The PDK used here is IHP SG13G2 with a modified .lib file: the timing, capacitance and power values were changed, while the .lef, .gds and wire RC files are unchanged. All results below are for the modified .lib, and differ from what the original PDK gives.

File: src/rtl/decoder_buf.sv
// Small FIFO of 3-bit codes; the head code is presented as a one-hot byte.
// Status outputs come only from registered state, so no input reaches any output combinationally.
module decoder_buf #(
  parameter int unsigned DEPTH = 4
) (
  input  logic                     clk,
  input  logic                     rst_n,
  input  logic                     in_valid,
  input  logic [2:0]               in_code,
  output logic                     in_ready,
  output logic                     out_valid,
  output logic [7:0]               out,
  input  logic                     out_ready,
  output logic [$clog2(DEPTH):0]   count
);

  localparam int unsigned PTR_W = $clog2(DEPTH);
  localparam int unsigned CNT_W = PTR_W + 1;
  localparam logic [CNT_W-1:0] FULL = CNT_W'(DEPTH);

  logic [2:0]       mem_q [DEPTH];
  logic [PTR_W-1:0] wr_ptr_q, wr_ptr_d;
  logic [PTR_W-1:0] rd_ptr_q, rd_ptr_d;
  logic [CNT_W-1:0] count_q, count_d;
  logic             push, pop;

  function automatic logic [7:0] onehot8(input logic [2:0] code);
    return 8'h01 << code;
  endfunction

  assign in_ready  = (count_q < FULL);
  assign out_valid = (count_q != '0);
  assign count     = count_q;
  assign out       = out_valid ? onehot8(mem_q[rd_ptr_q]) : 8'h00;

  assign push = in_valid && in_ready;
  assign pop  = out_valid && out_ready;

  // Pointers wrap for free because DEPTH is a power of two.
  always_comb begin
    wr_ptr_d = push ? wr_ptr_q + 1'b1 : wr_ptr_q;
    rd_ptr_d = pop  ? rd_ptr_q + 1'b1 : rd_ptr_q;
    count_d  = count_q;
    case ({push, pop})
      2'b10:   count_d = count_q + 1'b1;
      2'b01:   count_d = count_q - 1'b1;
      default: count_d = count_q;
    endcase
  end

  always_ff @(posedge clk or negedge rst_n) begin
    if (!rst_n) begin
      wr_ptr_q <= '0;
      rd_ptr_q <= '0;
      count_q  <= '0;
    end else begin
      wr_ptr_q <= wr_ptr_d;
      rd_ptr_q <= rd_ptr_d;
      count_q  <= count_d;
    end
  end

  // Storage is not reset: an empty buffer masks its contents from out.
  always_ff @(posedge clk) begin
    if (push) mem_q[wr_ptr_q] <= in_code;
  end

endmodule

File: config.mk
export PLATFORM = ihp-sg13g2
export DESIGN_NAME = decoder_buf
export DESIGN_NICKNAME = d
export VERILOG_FILES = /design/src/rtl/decoder_buf.sv
export SDC_FILE = /design/constraint.sdc
export NUM_CORES = 1
export LEC_CHECK = 0
export BUFFER_PORTS_ARGS = -buffer_cell sg13g2_buf_4
export CORE_UTILIZATION = 45
export CTS_CLUSTER_DIAMETER = 30
export DETAILED_ROUTE_END_ITERATION = 6
export LIB_FILES = /design/modified/sg13g2_stdcell_typ_1p20V_25C.lib
export MAX_ROUTING_LAYER = Metal4
export PLACE_DENSITY = 0.74
export SLEW_MARGIN = 20
export SYNTH_ARGS = -nofsm -noshare
export SYNTH_HDL_FRONTEND = slang
export SYNTH_SLANG_ARGS = --single-unit
File: constraint.sdc
create_clock -name clk -period 1.6 [get_ports clk]
set_clock_uncertainty 0.05 [all_clocks]
set_input_delay 0.16 -clock clk [delete_from_list [all_inputs] [get_ports clk]]
set_output_delay 0.16 -clock clk [all_outputs]
set_load 0.005 [all_outputs]
File: ihp-sg13g2_excerpts/config.mk
# Some lines of ihp-sg13g2/config.mk
# The design's config.mk overrides what is set with ?=.
export DONT_USE_CELLS += \
sg13g2_lgcp_1 \
sg13g2_sighold \
sg13g2_slgcp_1 \
sg13g2_dfrbp_2
export MIN_ROUTING_LAYER    ?= Metal2
export MAX_ROUTING_LAYER    ?= Metal5
File: ihp-sg13g2_excerpts/tech.lef
# Some lines of ihp-sg13g2/lef/sg13g2_tech.lef
LAYER Metal1
  TYPE ROUTING ;
  DIRECTION HORIZONTAL ;
  PITCH 0.42 ;
  WIDTH 0.16 ;
END Metal1
LAYER Metal2
  TYPE ROUTING ;
  DIRECTION VERTICAL ;
  PITCH 0.48 ;
  WIDTH 0.20 ;
END Metal2
LAYER Metal3
  TYPE ROUTING ;
  DIRECTION HORIZONTAL ;
  PITCH 0.42 ;
  WIDTH 0.20 ;
END Metal3
LAYER Metal4
  TYPE ROUTING ;
  DIRECTION VERTICAL ;
  PITCH 0.48 ;
  WIDTH 0.20 ;
END Metal4
LAYER Metal5
  TYPE ROUTING ;
  DIRECTION HORIZONTAL ;
  PITCH 0.42 ;
  WIDTH 0.20 ;
END Metal5
# Some lines of ihp-sg13g2/lef/sg13g2_stdcell.lef
SITE CoreSite
  CLASS CORE ;
  SIZE 0.48 BY 3.78 ;
END CoreSite
File: ihp-sg13g2_excerpts/setRC.tcl
# Some lines of ihp-sg13g2/setRC.tcl
# kohm/um and pF/um, for estimates until the routed wires are extracted.
set_layer_rc -layer Metal2 -resistance 2.53519E-03 -capacitance 1.69121E-04
set_layer_rc -layer Metal3 -resistance 1.54329E-03 -capacitance 1.82832E-04
set_layer_rc -layer Metal4 -resistance 6.31424E-04 -capacitance 1.66454E-04
set_layer_rc -layer Metal5 -resistance 6.84051E-04 -capacitance 8.57431E-05
set_wire_rc -signal -resistance 2.07259E-03 -capacitance 1.73072E-04
set_wire_rc -clock -resistance 2.48603E-03 -capacitance 1.44812E-04
File: ihp-sg13g2_excerpts/modified/cells.lib
/* modified .lib (not the original values) */
/* Excerpt of the modified library that the flow read. Cells: for some kinds of gate, the type with
   the most instances after synthesis of run 1. It also covers part of the worst setup path after
   layout of run 1. Delay tables are given for some arcs of that path, cut to the rows and columns
   near its slews and loads. Of an arc's conditions, only those that set its delay on the path are
   kept. The other tables are samples, cut to their first index points. Everything else is left out.
   */
/* /design/modified/sg13g2_stdcell_typ_1p20V_25C.lib (modified) */
library (sg13g2_stdcell_typ_1p20V_25C) {
  delay_model : table_lookup;
  capacitive_load_unit (1,pf);
  leakage_power_unit : "1pW";
  time_unit : "1ns";
  voltage_unit : "1V";
  input_threshold_pct_fall : 50;
  input_threshold_pct_rise : 50;
  nom_voltage : 1.2;
  output_threshold_pct_fall : 50;
  output_threshold_pct_rise : 50;
  slew_lower_threshold_pct_fall : 20;
  slew_lower_threshold_pct_rise : 20;
  slew_upper_threshold_pct_fall : 80;
  slew_upper_threshold_pct_rise : 80;
  power_lut_template (POWER_7x7ds1) {
    variable_1 : input_transition_time;
    variable_2 : total_output_net_capacitance;
  }
  lu_table_template (TIMING_DELAY_7x7ds1) {
    variable_1 : input_net_transition;
    variable_2 : total_output_net_capacitance;
  }
  power_lut_template (passive_POWER_7x1ds1) {
    variable_1 : input_transition_time;
  }
  cell (sg13g2_a22oi_1) {
    area : 10.8486;
    cell_leakage_power : 90.2623;
    pin (Y) {
      direction : "output";
      function : "!((A1*A2)+(B1*B2))";
      max_capacitance : 0.3;
      timing () {
        related_pin : "A1";
        timing_sense : negative_unate;
        timing_type : combinational;
        cell_rise (TIMING_DELAY_7x7ds1) {
          index_1 ("0.0186, 0.0966");
          index_2 ("0.001, 0.0234");
          values ( \
            "0.0270376, 0.092775", \
            "0.041014, 0.109428" \
          );
        }
      }
    }
    pin (A1) {
      direction : "input";
      capacitance : 0.00332086;
    }
    pin (A2) {
      direction : "input";
      capacitance : 0.00331239;
    }
    pin (B1) {
      direction : "input";
      capacitance : 0.00325052;
    }
    pin (B2) {
      direction : "input";
      capacitance : 0.00322647;
    }
  }
  cell (sg13g2_and2_1) {
    area : 9.072;
    cell_leakage_power : 52.2918;
    pin (X) {
      direction : "output";
      function : "(A*B)";
      max_capacitance : 0.3;
      timing () {
        related_pin : "A";
        timing_sense : positive_unate;
        timing_type : combinational;
        cell_rise (TIMING_DELAY_7x7ds1) {
          index_1 ("0.0186, 0.0966, 0.174");
          index_2 ("0.001, 0.0234");
          values ( \
            "0.053038, 0.108066", \
            "0.0787898, 0.134596", \
            "0.0956888, 0.152156" \
          );
        }
      }
    }
    pin (A) {
      direction : "input";
      capacitance : 0.00320363;
    }
    pin (B) {
      direction : "input";
      capacitance : 0.00319551;
    }
  }
  cell (sg13g2_buf_1) {
    area : 7.2576;
    cell_leakage_power : 75.0156;
    pin (X) {
      direction : "output";
      function : "A";
      max_capacitance : 0.3;
    }
    pin (A) {
      direction : "input";
      capacitance : 0.00264817;
    }
  }
  cell (sg13g2_buf_4) {
    area : 14.5152;
    pin (X) {
      direction : "output";
      function : "A";
      max_capacitance : 1.2;
      timing () {
        related_pin : "A";
        timing_sense : positive_unate;
        timing_type : combinational;
        cell_rise (TIMING_DELAY_7x7ds1) {
          index_1 ("0.0186, 0.0966, 0.174");
          index_2 ("0.001, 0.0936, 0.156");
          values ( \
            "0.0368486, 0.0761654, 0.0990569", \
            "0.0585322, 0.0984641, 0.121236", \
            "0.0738759, 0.115094, 0.137778" \
          );
        }
      }
    }
    pin (A) {
      direction : "input";
      capacitance : 0.00433152;
    }
  }
  cell (sg13g2_dfrbpq_1) {
    area : 48.9888;
    cell_leakage_power : 260.363;
    pin (Q) {
      direction : "output";
      function : "IQ";
      max_capacitance : 0.3;
      timing () {
        related_pin : "CLK";
        timing_sense : non_unate;
        timing_type : rising_edge;
        cell_rise (TIMING_DELAY_7x7ds1) {
          index_1 ("0.0186, 0.0966, 0.174");
          index_2 ("0.039, 0.0648");
          values ( \
            "0.166869, 0.212147", \
            "0.190974, 0.236027", \
            "0.207063, 0.252108" \
          );
        }
      }
    }
    pin (CLK) {
      direction : "input";
      capacitance : 0.00268659;
      internal_power () {
        rise_power (passive_POWER_7x1ds1) {
          index_1 ("0.0186, 0.0966");
          values ( \
            "0.0203261, 0.0196153" \
          );
        }
      }
    }
    pin (D) {
      direction : "input";
      capacitance : 0.00137703;
    }
    pin (RESET_B) {
      direction : "input";
      capacitance : 0.00493406;
    }
    ff (IQ,IQN) {
      clear : "RESET_B'";
      clocked_on : "CLK";
      next_state : "D";
    }
  }
  cell (sg13g2_inv_1) {
    area : 5.4432;
    cell_leakage_power : 34.6518;
    pin (Y) {
      direction : "output";
      function : "!(A)";
      max_capacitance : 0.3;
      timing () {
        related_pin : "A";
        timing_sense : negative_unate;
        timing_type : combinational;
        cell_rise (TIMING_DELAY_7x7ds1) {
          index_1 ("0.0186, 0.0966, 0.174");
          index_2 ("0.001, 0.0234");
          values ( \
            "0.0123388, 0.0509381", \
            "0.0239, 0.0764274", \
            "0.0296756, 0.096618" \
          );
        }
      }
    }
    pin (A) {
      direction : "input";
      capacitance : 0.00312552;
    }
  }
  cell (sg13g2_mux2_1) {
    area : 18.144;
    cell_leakage_power : 169.974;
    pin (X) {
      direction : "output";
      function : "(!S*A0)+(S*A1)";
      max_capacitance : 0.3;
      internal_power () {
        related_pin : "S";
        rise_power (POWER_7x7ds1) {
          index_1 ("0.0186, 0.0966, 0.174");
          index_2 ("0.001, 0.0234, 0.039");
          values ( \
            "0.0148859, 0.0155101, 0.0155552", \
            "0.0147361, 0.0153286, 0.0154244", \
            "0.0146849, 0.0151614, 0.0152624" \
          );
        }
      }
    }
    pin (A0) {
      direction : "input";
      capacitance : 0.0025303;
    }
    pin (A1) {
      direction : "input";
      capacitance : 0.002625;
    }
    pin (S) {
      direction : "input";
      capacitance : 0.00459578;
    }
  }
  cell (sg13g2_mux4_1) {
    area : 38.1024;
    pin (X) {
      direction : "output";
      function : "(A0*(!S0*!S1))+(A1*(S0*!S1))+(A2*(!S0*S1))+(A3*(S0*S1))";
      max_capacitance : 0.3;
      timing () {
        related_pin : "S0";
        timing_sense : negative_unate;
        timing_type : combinational;
        when : "(A2 * !A3 * S1)";
        cell_fall (TIMING_DELAY_7x7ds1) {
          index_1 ("0.0966, 0.174, 0.3294");
          index_2 ("0.001, 0.0234, 0.039");
          values ( \
            "0.187542, 0.252185, 0.284452", \
            "0.207748, 0.27232, 0.304237", \
            "0.237478, 0.301898, 0.333685" \
          );
        }
      }
    }
    pin (A0) {
      direction : "input";
      capacitance : 0.00253198;
    }
    pin (A1) {
      direction : "input";
      capacitance : 0.00251136;
    }
    pin (A2) {
      direction : "input";
      capacitance : 0.00253076;
    }
    pin (A3) {
      direction : "input";
      capacitance : 0.00258696;
    }
    pin (S0) {
      direction : "input";
      capacitance : 0.00750639;
    }
    pin (S1) {
      direction : "input";
      capacitance : 0.00456643;
    }
  }
  cell (sg13g2_nand2_1) {
    area : 7.2576;
    cell_leakage_power : 38.1854;
    pin (Y) {
      direction : "output";
      function : "!(A*B)";
      max_capacitance : 0.3;
      timing () {
        related_pin : "A";
        timing_sense : negative_unate;
        timing_type : combinational;
        cell_rise (TIMING_DELAY_7x7ds1) {
          index_1 ("0.0186, 0.0966, 0.174");
          index_2 ("0.001, 0.0234, 0.039");
          values ( \
            "0.011359, 0.0434302, 0.065048", \
            "0.0218528, 0.0647565, 0.0871455", \
            "0.0270896, 0.081654, 0.106717" \
          );
        }
      }
    }
    pin (A) {
      direction : "input";
      capacitance : 0.00291479;
    }
    pin (B) {
      direction : "input";
      capacitance : 0.0030079;
    }
  }
  cell (sg13g2_nor2_1) {
    area : 7.2576;
    cell_leakage_power : 55.5587;
    pin (Y) {
      direction : "output";
      function : "!(A+B)";
      max_capacitance : 0.3;
      timing () {
        related_pin : "B";
        timing_sense : negative_unate;
        timing_type : combinational;
        cell_rise (TIMING_DELAY_7x7ds1) {
          index_1 ("0.0186, 0.0966, 0.174");
          index_2 ("0.001, 0.0234, 0.039");
          values ( \
            "0.0212662, 0.10073, 0.154786", \
            "0.034991, 0.121913, 0.176029", \
            "0.0424045, 0.141869, 0.196757" \
          );
        }
      }
      internal_power () {
        related_pin : "B";
        rise_power (POWER_7x7ds1) {
          index_1 ("0.0186, 0.0966");
          index_2 ("0.001, 0.0234");
          values ( \
            "0.00304878, 0.00361903", \
            "0.00293493, 0.00327331" \
          );
        }
      }
    }
    pin (A) {
      direction : "input";
      capacitance : 0.00395288;
    }
    pin (B) {
      direction : "input";
      capacitance : 0.00379478;
    }
  }
  cell (sg13g2_o21ai_1) {
    area : 9.072;
    cell_leakage_power : 51.9224;
    pin (Y) {
      direction : "output";
      function : "!((A1+A2)*B1)";
      max_capacitance : 0.3;
      timing () {
        related_pin : "A1";
        timing_sense : negative_unate;
        timing_type : combinational;
        cell_rise (TIMING_DELAY_7x7ds1) {
          index_1 ("0.0186, 0.0966, 0.174");
          index_2 ("0.001, 0.0234, 0.039");
          values ( \
            "0.0634994, 0.212446, 0.314435", \
            "0.0905809, 0.24323, 0.345488", \
            "0.10819, 0.269577, 0.372209" \
          );
        }
      }
    }
    pin (A1) {
      direction : "input";
      capacitance : 0.00340527;
    }
    pin (A2) {
      direction : "input";
      capacitance : 0.00337401;
    }
    pin (B1) {
      direction : "input";
      capacitance : 0.00324173;
    }
  }
  cell (sg13g2_or2_1) {
    area : 9.072;
    cell_leakage_power : 58.5964;
    pin (X) {
      direction : "output";
      function : "(A+B)";
      max_capacitance : 0.3;
      timing () {
        related_pin : "A";
        timing_sense : positive_unate;
        timing_type : combinational;
        cell_fall (TIMING_DELAY_7x7ds1) {
          index_1 ("0.0186, 0.0966");
          index_2 ("0.001, 0.0234");
          values ( \
            "0.055637, 0.0944256", \
            "0.0732528, 0.112535" \
          );
        }
      }
    }
    pin (A) {
      direction : "input";
      capacitance : 0.00234531;
    }
    pin (B) {
      direction : "input";
      capacitance : 0.00218226;
    }
  }
  cell (sg13g2_tiehi) {
    area : 7.2576;
    cell_leakage_power : 41.2269;
    pin (L_HI) {
      direction : "output";
      function : "1";
    }
  }
  cell (sg13g2_xnor2_1) {
    area : 14.5152;
    cell_leakage_power : 130.494;
    pin (Y) {
      direction : "output";
      function : "!(A^B)";
      max_capacitance : 0.3;
      timing () {
        related_pin : "A";
        timing_sense : non_unate;
        timing_type : combinational;
        cell_rise (TIMING_DELAY_7x7ds1) {
          index_1 ("0.0186, 0.0966, 0.174");
          index_2 ("0.001, 0.0234, 0.039");
          values ( \
            "0.0435169, 0.149132, 0.221078", \
            "0.0655502, 0.174866, 0.247103", \
            "0.0792378, 0.197094, 0.269954" \
          );
        }
      }
    }
    pin (A) {
      direction : "input";
      capacitance : 0.00584666;
    }
    pin (B) {
      direction : "input";
      capacitance : 0.00529184;
    }
  }
}
Results with the modified .lib:
; ---- Use of the excerpt's cells after synthesis of run 1
[synth_cells_by_type]
columns = cell, count, area_um2
row1 = dfrbpq_1, 19, 930.8
row2 = mux2_1, 12, 217.7
row3 = nor2_1, 11, 79.8
row4 = nand2_1, 6, 43.5
row5 = xnor2_1, 5, 72.6
row6 = o21ai_1, 4, 36.3
row7 = inv_1, 4, 21.8
row8 = mux4_1, 3, 114.3
row9 = a22oi_1, 3, 32.5
row10 = or2_1, 2, 18.1
row11 = and2_1, 1, 9.1
row12 = buf_1, 1, 7.3
row13 = tiehi, 1, 7.3
row14 = types not in the excerpt (8), 14, 152.4
row15 = total, 86, 1743.5

; ---- Worst setup path after layout of run 1, arc by arc
; Loads are pin plus wire capacitance. Wire resistance can move a delay away from a plain table lookup.
[layout_path_start]
path_type = reg-to-output
launch_clk_at_ns = 0.0911
[layout_path_arcs]
columns = cell, pins, edge_in_out, wire_delay_in_ns, in_slew_ns, fanout, load_pF, cell_delay_ns, out_arrival_ns
row1 = dfrbpq_1, CLK -> Q, rise -> rise, 0.0000, 0.0275, 5, 0.0391, 0.1697, 0.2608
row2 = mux4_1, S0 -> X, rise -> fall, 0.0001, 0.1030, 4, 0.0129, 0.2234, 0.4842
row3 = or2_1, A -> X, fall -> fall, 0.0001, 0.0546, 2, 0.0109, 0.0810, 0.5654
row4 = nor2_1, B -> Y, fall -> rise, 0.0001, 0.0301, 1, 0.0090, 0.0519, 0.6174
row5 = buf_4, A -> X, rise -> rise, 0.0001, 0.0553, 1, 0.0086, 0.0503, 0.6678
[layout_capture]
t_arrival_ns = 0.6680
required_ns = 1.3900
slack_ns = 0.7220

Results with the modified .lib:
==> impl_metrics.py, run 1 <==
metrics = {
    "run_status": {
        "status": "completed",
    },
    "timing": {
        "slew_headroom_pct": 95.3,
        "max_freq_mhz": 1140,
        "tns_ns": 0,
        "fin_crit_sh_pct": 54.9,
        "finalSetupViolCount": 0,
        "final_max_slew_viol_count": 0,
        "drv_fanout": 0,
        "rsz0062_at_grt": "false",
        "finalCriticalPeriod_ns": 0.878,
        "finalHoldViolCount": 0,
        "tightest_slew_ns": 0.117,
    },
    "power_and_ir_drop": {
        "p_switching_mw": 0.567,
        "pwr-share-comb_pct": 34.2,
        "internal_power_mw": 2.66,
        "pwr-share-clk_pct": 6.2,
        "seqPwrFrac_pct": 59.6,
        "finalPower_mw": 3.23,
        "ir_worst_vdd_uv": 13800,
        "p_sw_share_pct": 17.6,
        "p_leak_nw": 76.9,
        "power.density_nw_per_um2": 1500,
    },
    "layout": {
        "fin_util_pct": 57.7,
        "drive_above_1_share_pct": 22.8,
        "nets": 131,
        "diodes": 0,
        "syn2layout_area_growth_pct": 23.8,
    },
    "cts": {
        "cts_buffer_depth": 2,
        "cts_buffers": 5,
        "clock_latency_ns": 0.09,
        "cts_resized": 0,
        "cts_setup_buffers": 0,
        "cts_hold_buf": 0,
        "root_buffer": "buf_2",
        "htree_levels": 2,
        "clkTransAtPathRegs_ns": 0.03,
        "cts.sinks": 19,
        "cts_tree": "built",
    },
    "worst_setup_path": {
        "cpMaxStageDelayCell": "mux4_1",
        "cp-endpoint": "out[4]",
        "crit_start": "rd_ptr_q[0]",
        "r2r_slack_ns": 0.97,
        "slowest_delay_ns": 0.22,
        "crit_chain": "mux4_1 > or2_1 > nor2_1 > buf_4",
        "cp-start-kind": "flop",
        "crit_required_ns": 1.39,
        "endpoint_kind": "output pin",
        "crit_arrival_ns": 0.67,
        "regToRegEndpoint": "mem_q[3][1]",
        "worst-path-max-fanout": 5,
        "reg2reg_from": "count[2]",
        "path_class": "reg2out",
        "reg2reg_depth": 4,
    },
    "floorplanning": {
        "die_h_um": 97.2,
        "start_util_pct": 46.6,
        "ios": 20,
        "die_area_um2": 9460,
        "die_w_um": 97.2,
        "tapCellCount": 0,
        "num_rows": 16,
        "core-area_um2": 3740,
    },
    "flow_run": {
        "drv_cap": 0,
    },
    "grt": {
        "grt_pass1_vias": 732,
        "grt-ovfl-total": 0,
        "grt_pass1_wl_um": 4460,
        "globalRouteTotalUtil_pct": 6.31,
        "antenna_found_initial": 0,
        "grt_max_degree": 9,
    },
    "logic_synthesis": {
        "syn_avg_cell_area_um2": 20.3,
        "ys_seq_area_share_pct": 53.4,
        "synthCells": 86,
        "yosys_warnings": 1,
        "synthesis.area_um2": 1740,
        "yosys_register_bits": 19,
        "synth.distinct_cells": 21,
    },
    "place": {
        "portBuffers": 19,
        "gp_congestion": 0.554,
        "dpl.hpwl_um": 2250,
    },
    "detailed_routing": {
        "wl_metal4_um": 56,
        "vias": 684,
        "vias_per_cell": 5.56,
        "wl_metal2_um": 1530,
        "maxUsedRoutingLayer": "Metal4",
        "wl_metal3_um": 1150,
        "dr.pass1.iters": 4,
        "drtIter0Drc": 31,
        "wl_per_cell_um": 22.3,
        "totalWireLength_um": 2740,
        "postRouteAntennaNets": 0,
        "drc_errors": 0,
    },
    "hold_path": {
        "hp-class": "in2async",
    },
}
==> stage by stage <==
stage	worst slack [ns]	instance area, um2	hold WS [ns]	instances
CTS	0.715	2160	0.132	123
detailed placement	0.816	2110	0.155	117
finish	0.722	2160	0.135	123
global route	0.672	2160	0.126	123
floorplan	0.910	1820	0.141	97
global placement	0.851	2110	0.151	117
==> synthesized netlist by cell type <==
library cell	count	area share, %
o21ai_1	4	2.1
mux2_1	12	12
nand2_1	6	2.5
buf_1	1	0.42
nor2_1	11	4.6
a21oi_1	1	0.52
inv_1	4	1.2
nor3_1	1	0.52
nand2b_1	4	2.1
mux4_1	3	6.6
nor3_2	2	1.9
nand3_1	3	1.6
a22oi_1	3	1.9
nand2b_2	1	0.83
tiehi	1	0.42
and2_1	1	0.52
dfrbpq_1	19	53
or2_1	2	1.0
or3_1	1	0.73
inv_4	1	0.62
xnor2_1	5	4.2
==> cells by family (layout without fill, tap and decap cells) <==
group	count (synthesis)	count (layout)	synth area share (%)
simple gates	32	32	16.2
flops	19	19	53.4
mux	15	15	19.0
compound gates	8	8	4.47
buf+inv	6	32	2.29
xor+xnor	5	5	4.16
other cells	1	12	0.416
==> power by group through the flow <==
stage | logic, mW | clock network, mW | registers [mW]
after floorplan | 0.705 | 0 | 1.92
after global placement | 1.09 | 0 | 1.94
after detailed placement | 1.11 | 0 | 1.94
after CTS | 1.12 | 0.208 | 1.93
after global routing | 1.20 | 0.226 | 1.95
final | 1.11 | 0.200 | 1.93
==> how the worst min path moves through the flow <==
stage | to | slack [ns]
global placement | wr_ptr_q[1] | 0.15
floorplan | rd_ptr_q[1] | 0.14
global route | rd_ptr_q[1] | 0.13
detailed placement | rd_ptr_q[1] | 0.15
CTS | count[0] | 0.13
finish | count[0] | 0.13
==> layout by cell type (no fill, tap or decap) <==
master    synthesis  layout
buf_1             1       3
or3_1             1       1
nand3_1           3       3
a21oi_1           1       1
nor2_1           11      11
nand2b_1          4       4
and2_1            1       1
dfrbpq_1         19      19
a22oi_1           3       3
nand2_1           6       6
buf_4             0      19
mux2_1           12      12
inv_1             4       4
nor3_1            1       1
nand2b_2          1       1
or2_1             2       2
buf_2             0       5
mux4_1            3       3
nor3_2            2       2
inv_4             1       1
o21ai_1           4       4
xnor2_1           5       5
tiehi             1      12
==> critical path: cells and delay by family, from the launching register on <==
kind                   cells  cell delay [ns]
multiplexers               1             0.22
flip-flops                 1             0.17
AND/OR/NAND/NOR            2             0.13
buffers and inverters      1             0.05
==> registers in the layout (all words and copies together), names as in the netlist <==
register / flops
wr_ptr_q: 2
rd_ptr_q: 2
mem_q: 12
count: 3
==> routing by layer <==
metal | GRT usage (%) | vias up
Metal1 | - | 378
Metal2 | 12.4 | 294
Metal4 | 0 | 0
Metal3 | 6.44 | 12
Metal5 | - | -
==> layout make-up <==
type | instances | area [um2]
Fill cell | 201 | 1590
Multi-Input combinational cell | 60 | 766
Timing Repair Buffer | 21 | 290
Inverter | 5 | 32.7
Sequential cell | 19 | 931
Tie cell | 12 | 87.1
Clock buffer | 6 | 52.6
Power figures use the tool's default switching activity.
==> inputs of run 2 (changes only) <==
- PLACE_DENSITY: 0.74 -> 0.77
- clock period: 1.6 -> 0.8 ns (I/O delays scaled with it)
Results with the modified .lib:
==> impl_metrics.py, run 2 (same netlist as run 1, synthesis figures left out) <==
metrics = {
    "worst_setup_path": {
        "path_class": "reg2out",
        "endpoint_kind": "output pin",
        "crit_arrival_ns": 0.62,
        "cp-start-kind": "flop",
        "crit_required_ns": 0.67,
        "worst-path-max-fanout": 5,
    },
    "power_and_ir_drop": {
        "power.density_nw_per_um2": 3010,
        "p_leak_nw": 76.7,
        "ir_worst_vdd_uv": 31600,
    },
    "detailed_routing": {
        "wl_per_cell_um": 23.3,
        "drtIter0Drc": 30,
        "postRouteAntennaNets": 0,
        "dr.pass1.iters": 4,
        "vias_per_cell": 5.56,
        "totalWireLength_um": 2870,
        "vias": 684,
        "drc_errors": 0,
    },
    "grt": {
        "globalRouteTotalUtil_pct": 6.50,
        "grt-ovfl-total": 0,
        "grt_max_degree": 9,
        "grt_pass1_wl_um": 4600,
        "antenna_found_initial": 0,
        "grt_pass1_vias": 745,
    },
    "timing": {
        "tightest_slew_ns": 0.126,
        "slew_headroom_pct": 95.0,
        "finalCriticalPeriod_ns": 0.751,
        "rsz0062_at_grt": "false",
        "drv_fanout": 0,
        "final_max_slew_viol_count": 0,
        "finalHoldViolCount": 0,
        "finalSetupViolCount": 0,
        "tns_ns": 0,
        "max_freq_mhz": 1330,
        "fin_crit_sh_pct": 93.9,
    },
    "layout": {
        "top_register": "mem_q",
        "n_fill_cell": 197,
        "diodes": 0,
        "multi_input_area_um2": 769,
        "layout_common_cells": "buf_4, dfrbpq_1, mux2_1, tiehi, nor2_1",
        "syn2layout_area_growth_pct": 24.1,
        "largest_reg_flops": 12,
        "final-instance-count-excl-fill": 123,
        "drive_above_1_share_pct": 24.4,
        "nets": 131,
        "fin_area_um2": 2160,
        "layout_commonest_cell": "buf_4",
        "final-seq-area_um2": 933,
    },
    "place": {
        "gp_congestion": 0.585,
        "place_area_um2": 2110,
        "dpl.hpwl_um": 2330,
        "portBuffers": 19,
        "place_inst": 117,
    },
    "flow_run": {
        "drv_cap": 0,
    },
    "hold_path": {
        "hp-class": "in2async",
    },
    "cts": {
        "cts_tree": "built",
        "root_buffer": "buf_2",
        "cts_setup_buffers": 0,
        "clock_latency_ns": 0.09,
        "clkTransAtPathRegs_ns": 0.03,
        "htree_levels": 2,
        "cts_buffer_depth": 2,
        "cts_buffers": 5,
        "cts.sinks": 19,
        "cts_hold_buf": 0,
    },
    "floorplanning": {
        "num_rows": 16,
        "die_area_um2": 9460,
        "start_util_pct": 46.6,
        "tapCellCount": 0,
        "die_w_um": 97.2,
        "ios": 20,
        "core-area_um2": 3740,
        "die_h_um": 97.2,
    },
    "run_status": {
        "status": "completed",
    },
}
run 2: path summary, 6_finish.rpt:
| path | start | to | slack, ns | cells past startpoint |
|---|---|---|---|---|
| max in group asynchronous | rst_n | count[1] | 0.63 | 1 |
| max reg2reg | count[2] | mem_q[1][2] | 0.15 | 4 |
| min reg2reg | count[0] | count[1] | 0.16 | 2 |
| min | rst_n | rd_ptr_q[0] | 0.05 | 1 |
| max | rd_ptr_q[0] | out[4] | 0.05 | 4 |
| min in group clk | in_valid | count[0] | 0.06 | 3 |
run 2: final cells by class:
type                       instances  area share (%)
clock buffer                       6            2.43
timing repair buffer              21            13.4
multi-input combinational         60            35.5
sequential                        19            43.1
inverter                           5            1.51
tie                               12            4.02
run 2: per-layer routing:
metal / routed length, um / global-route usage (%) / vias up
Metal4: 20 / 0 / 0
Metal3: 1290 / 7.50 / 6
Metal5: 0 / - / -
Metal2: 1560 / 11.6 / 304
Metal1: - / - / 374
run 2: stage by stage:
step	hold WS, ns	setup slack (ns)	power (mW)	utilization [%]
floorplan	0.0911	0.190	5.25	-
global placement	0.146	0.129	6.05	56.3
detailed placement	0.150	0.108	6.12	56.3
CTS	0.0526	0.0439	6.54	57.7
global route	0.0457	0.00905	6.77	57.8
finish	0.0527	0.0487	6.52	57.8
run 2: timing repair:
item                                    in CTS  in global routing
resized for setup                            1                  1
endpoints found under the setup margin       1                  3
endpoints found under the hold margin        0                  0
run 2: power by group:
part           switching [mW]  internal [mW]
registers               0.264           3.61
logic                   0.710           1.53
clock network           0.202          0.204
run 2: worst max-delay path, cell delays in order, from the launching register on:
cell,delay (ns)
dfrbpq_2,0.15
mux4_1,0.21
or2_1,0.08
nor2_1,0.04
buf_4,0.05
==> inputs of run 3 (changes only) <==
--- a/config.mk
+++ b/config.mk
@@ -8,2 +8,3 @@
 export BUFFER_PORTS_ARGS = -buffer_cell sg13g2_buf_4
+export CORE_MARGIN = 25
 export CORE_UTILIZATION = 45
==> constraint.sdc (replaced) <==
create_clock -name clk -period 0.8 [get_ports clk]
set_clock_uncertainty 0.05 [all_clocks]
set_input_delay 0.12 -clock clk [delete_from_list [all_inputs] [get_ports clk]]
set_output_delay 0.12 -clock clk [all_outputs]
set_load 0.005 [all_outputs]
Results with the modified .lib:
==> impl_metrics.py, run 3 (same netlist as run 1, synthesis figures left out) <==
metrics = {
    "worst_setup_path": {
        "reg2reg_depth": 4,
        "crit_arrival_ns": 0.61,
        "endpoint_kind": "output pin",
        "worst-path-max-fanout": 5,
        "r2r_slack_ns": 0.15,
        "crit_required_ns": 0.63,
        "reg2reg_from": "count[2]",
        "path_class": "reg2out",
        "regToRegEndpoint": "mem_q[3][0]",
        "cp-start-kind": "flop",
    },
    "detailed_routing": {
        "drtIter0Drc": 31,
        "vias_per_cell": 5.58,
        "totalWireLength_um": 3150,
        "drc_errors": 0,
        "vias": 703,
        "dr.pass1.iters": 3,
        "wl_per_cell_um": 25.0,
        "postRouteAntennaNets": 0,
    },
    "floorplanning": {
        "tapCellCount": 0,
        "ios": 20,
        "die_area_um2": 12600,
        "start_util_pct": 46.9,
        "die_w_um": 112,
        "die_h_um": 112,
        "num_rows": 16,
        "core-area_um2": 3720,
    },
    "place": {
        "preCtsSetupSlack_ns": 0.0778,
        "dpl.hpwl_um": 2520,
        "place_inst": 117,
        "gp_congestion": 0.661,
        "portBuffers": 19,
    },
    "power_and_ir_drop": {
        "ir_worst_vdd_uv": 18500,
        "power.density_nw_per_um2": 3030,
        "p_leak_nw": 72.8,
    },
    "layout": {
        "final-instance-count-excl-fill": 126,
        "nets": 134,
        "diodes": 0,
        "fin_util_pct": 59.0,
        "top_register": "mem_q",
        "largest_reg_flops": 12,
        "drive_above_1_share_pct": 25.4,
        "layout_common_cells": "buf_4, dfrbpq_1, mux2_1, tiehi, nor2_1",
        "layout_commonest_cell": "buf_4",
        "syn2layout_area_growth_pct": 25.8,
    },
    "cts": {
        "root_buffer": "buf_2",
        "clock_latency_ns": 0.09,
        "cts_buffer_depth": 2,
        "clkTransAtPathRegs_ns": 0.03,
        "cts_tree": "built",
        "cts_buffers": 5,
        "htree_levels": 2,
        "cts.sinks": 19,
    },
    "run_status": {
        "status": "completed",
    },
    "grt": {
        "antenna_found_initial": 0,
        "grt-ovfl-total": 0,
        "grt_pass1_vias": 745,
        "grt_max_degree": 9,
        "grt_pass1_wl_um": 4810,
        "globalRouteTotalUtil_pct": 4.94,
    },
    "timing": {
        "tns_ns": 0,
        "rsz0062_at_grt": "true",
        "fin_ws_ns": 0.0235,
        "fin_crit_sh_pct": 97.1,
        "finalHoldViolCount": 0,
        "finalSetupViolCount": 0,
        "tightest_slew_ns": 0.114,
        "drv_fanout": 0,
        "slew_headroom_pct": 95.5,
        "max_freq_mhz": 1290,
        "finalCriticalPeriod_ns": 0.776,
        "final_max_slew_viol_count": 0,
    },
    "flow_run": {
        "drv_cap": 0,
    },
    "hold_path": {
        "hp-class": "in2async",
    },
}
## run 3: changes by cell type in the layout (fill, tap and decap cells not counted), sizes merged
cell  delta
buf      +3
## run 3: layout make-up
class | instances | area [um2]
sequential | 19 | 933
inverter | 5 | 32.7
timing repair buffer | 24 | 312
fill | 201 | 1520
clock buffer | 6 | 52.6
tie | 12 | 87.1
multi-input combinational | 60 | 777
## run 3: how the worst max path moves through the flow
stage	endpoint	depth (start not counted)	slack [ns]	startpoint
finish	out[0]	4	0.02	rd_ptr_q[0]
floorplan	out[0]	3	0.15	rd_ptr_q[0]
CTS	out[4]	4	0.02	rd_ptr_q[0]
global placement	out[4]	4	0.09	rd_ptr_q[0]
global route	out[0]	4	-0.02	rd_ptr_q[0]
detailed placement	out[4]	4	0.08	rd_ptr_q[0]
## run 3: where the power goes
group          internal [mW]  switching [mW]
clock network          0.203           0.195
logic                   1.59           0.777
registers               3.61           0.267
total                   5.40            1.24
## run 3: metal layers
metal   track usage, %  share of wire (%)  up-vias  wire length, um
Metal1               -                  -      381                -
Metal2            8.89                 56      318             1760
Metal5               -                  0        -                0
Metal4               0              0.095        0                3
Metal3            5.69                 44        4             1390
## run 3: per-stage QoR
step,hold slack (ns),power [mW],instance area (um2)
2_1_floorplan,0.131,5.25,1820
3_3_place_gp,0.144,6.07,2110
3_5_place_dp,0.150,6.15,2110
4_1_cts,0.0915,6.55,2160
5_1_grt,0.0856,6.91,2190
6_report,0.0950,6.64,2190
## run 3: critical path, cell delays in order (launching register included)
cell	delay, ns
dfrbpq_2	0.15
mux4_1	0.21
or2_1	0.09
nor2_2	0.03
buf_4	0.04
## run 3: what timing repair did
item,in CTS,in global routing
resized for setup,1,3
setup endpoints to repair,7,7
cloned,0,0
setup buffers,0,3
hold buffers,0,0
pin swaps,0,1
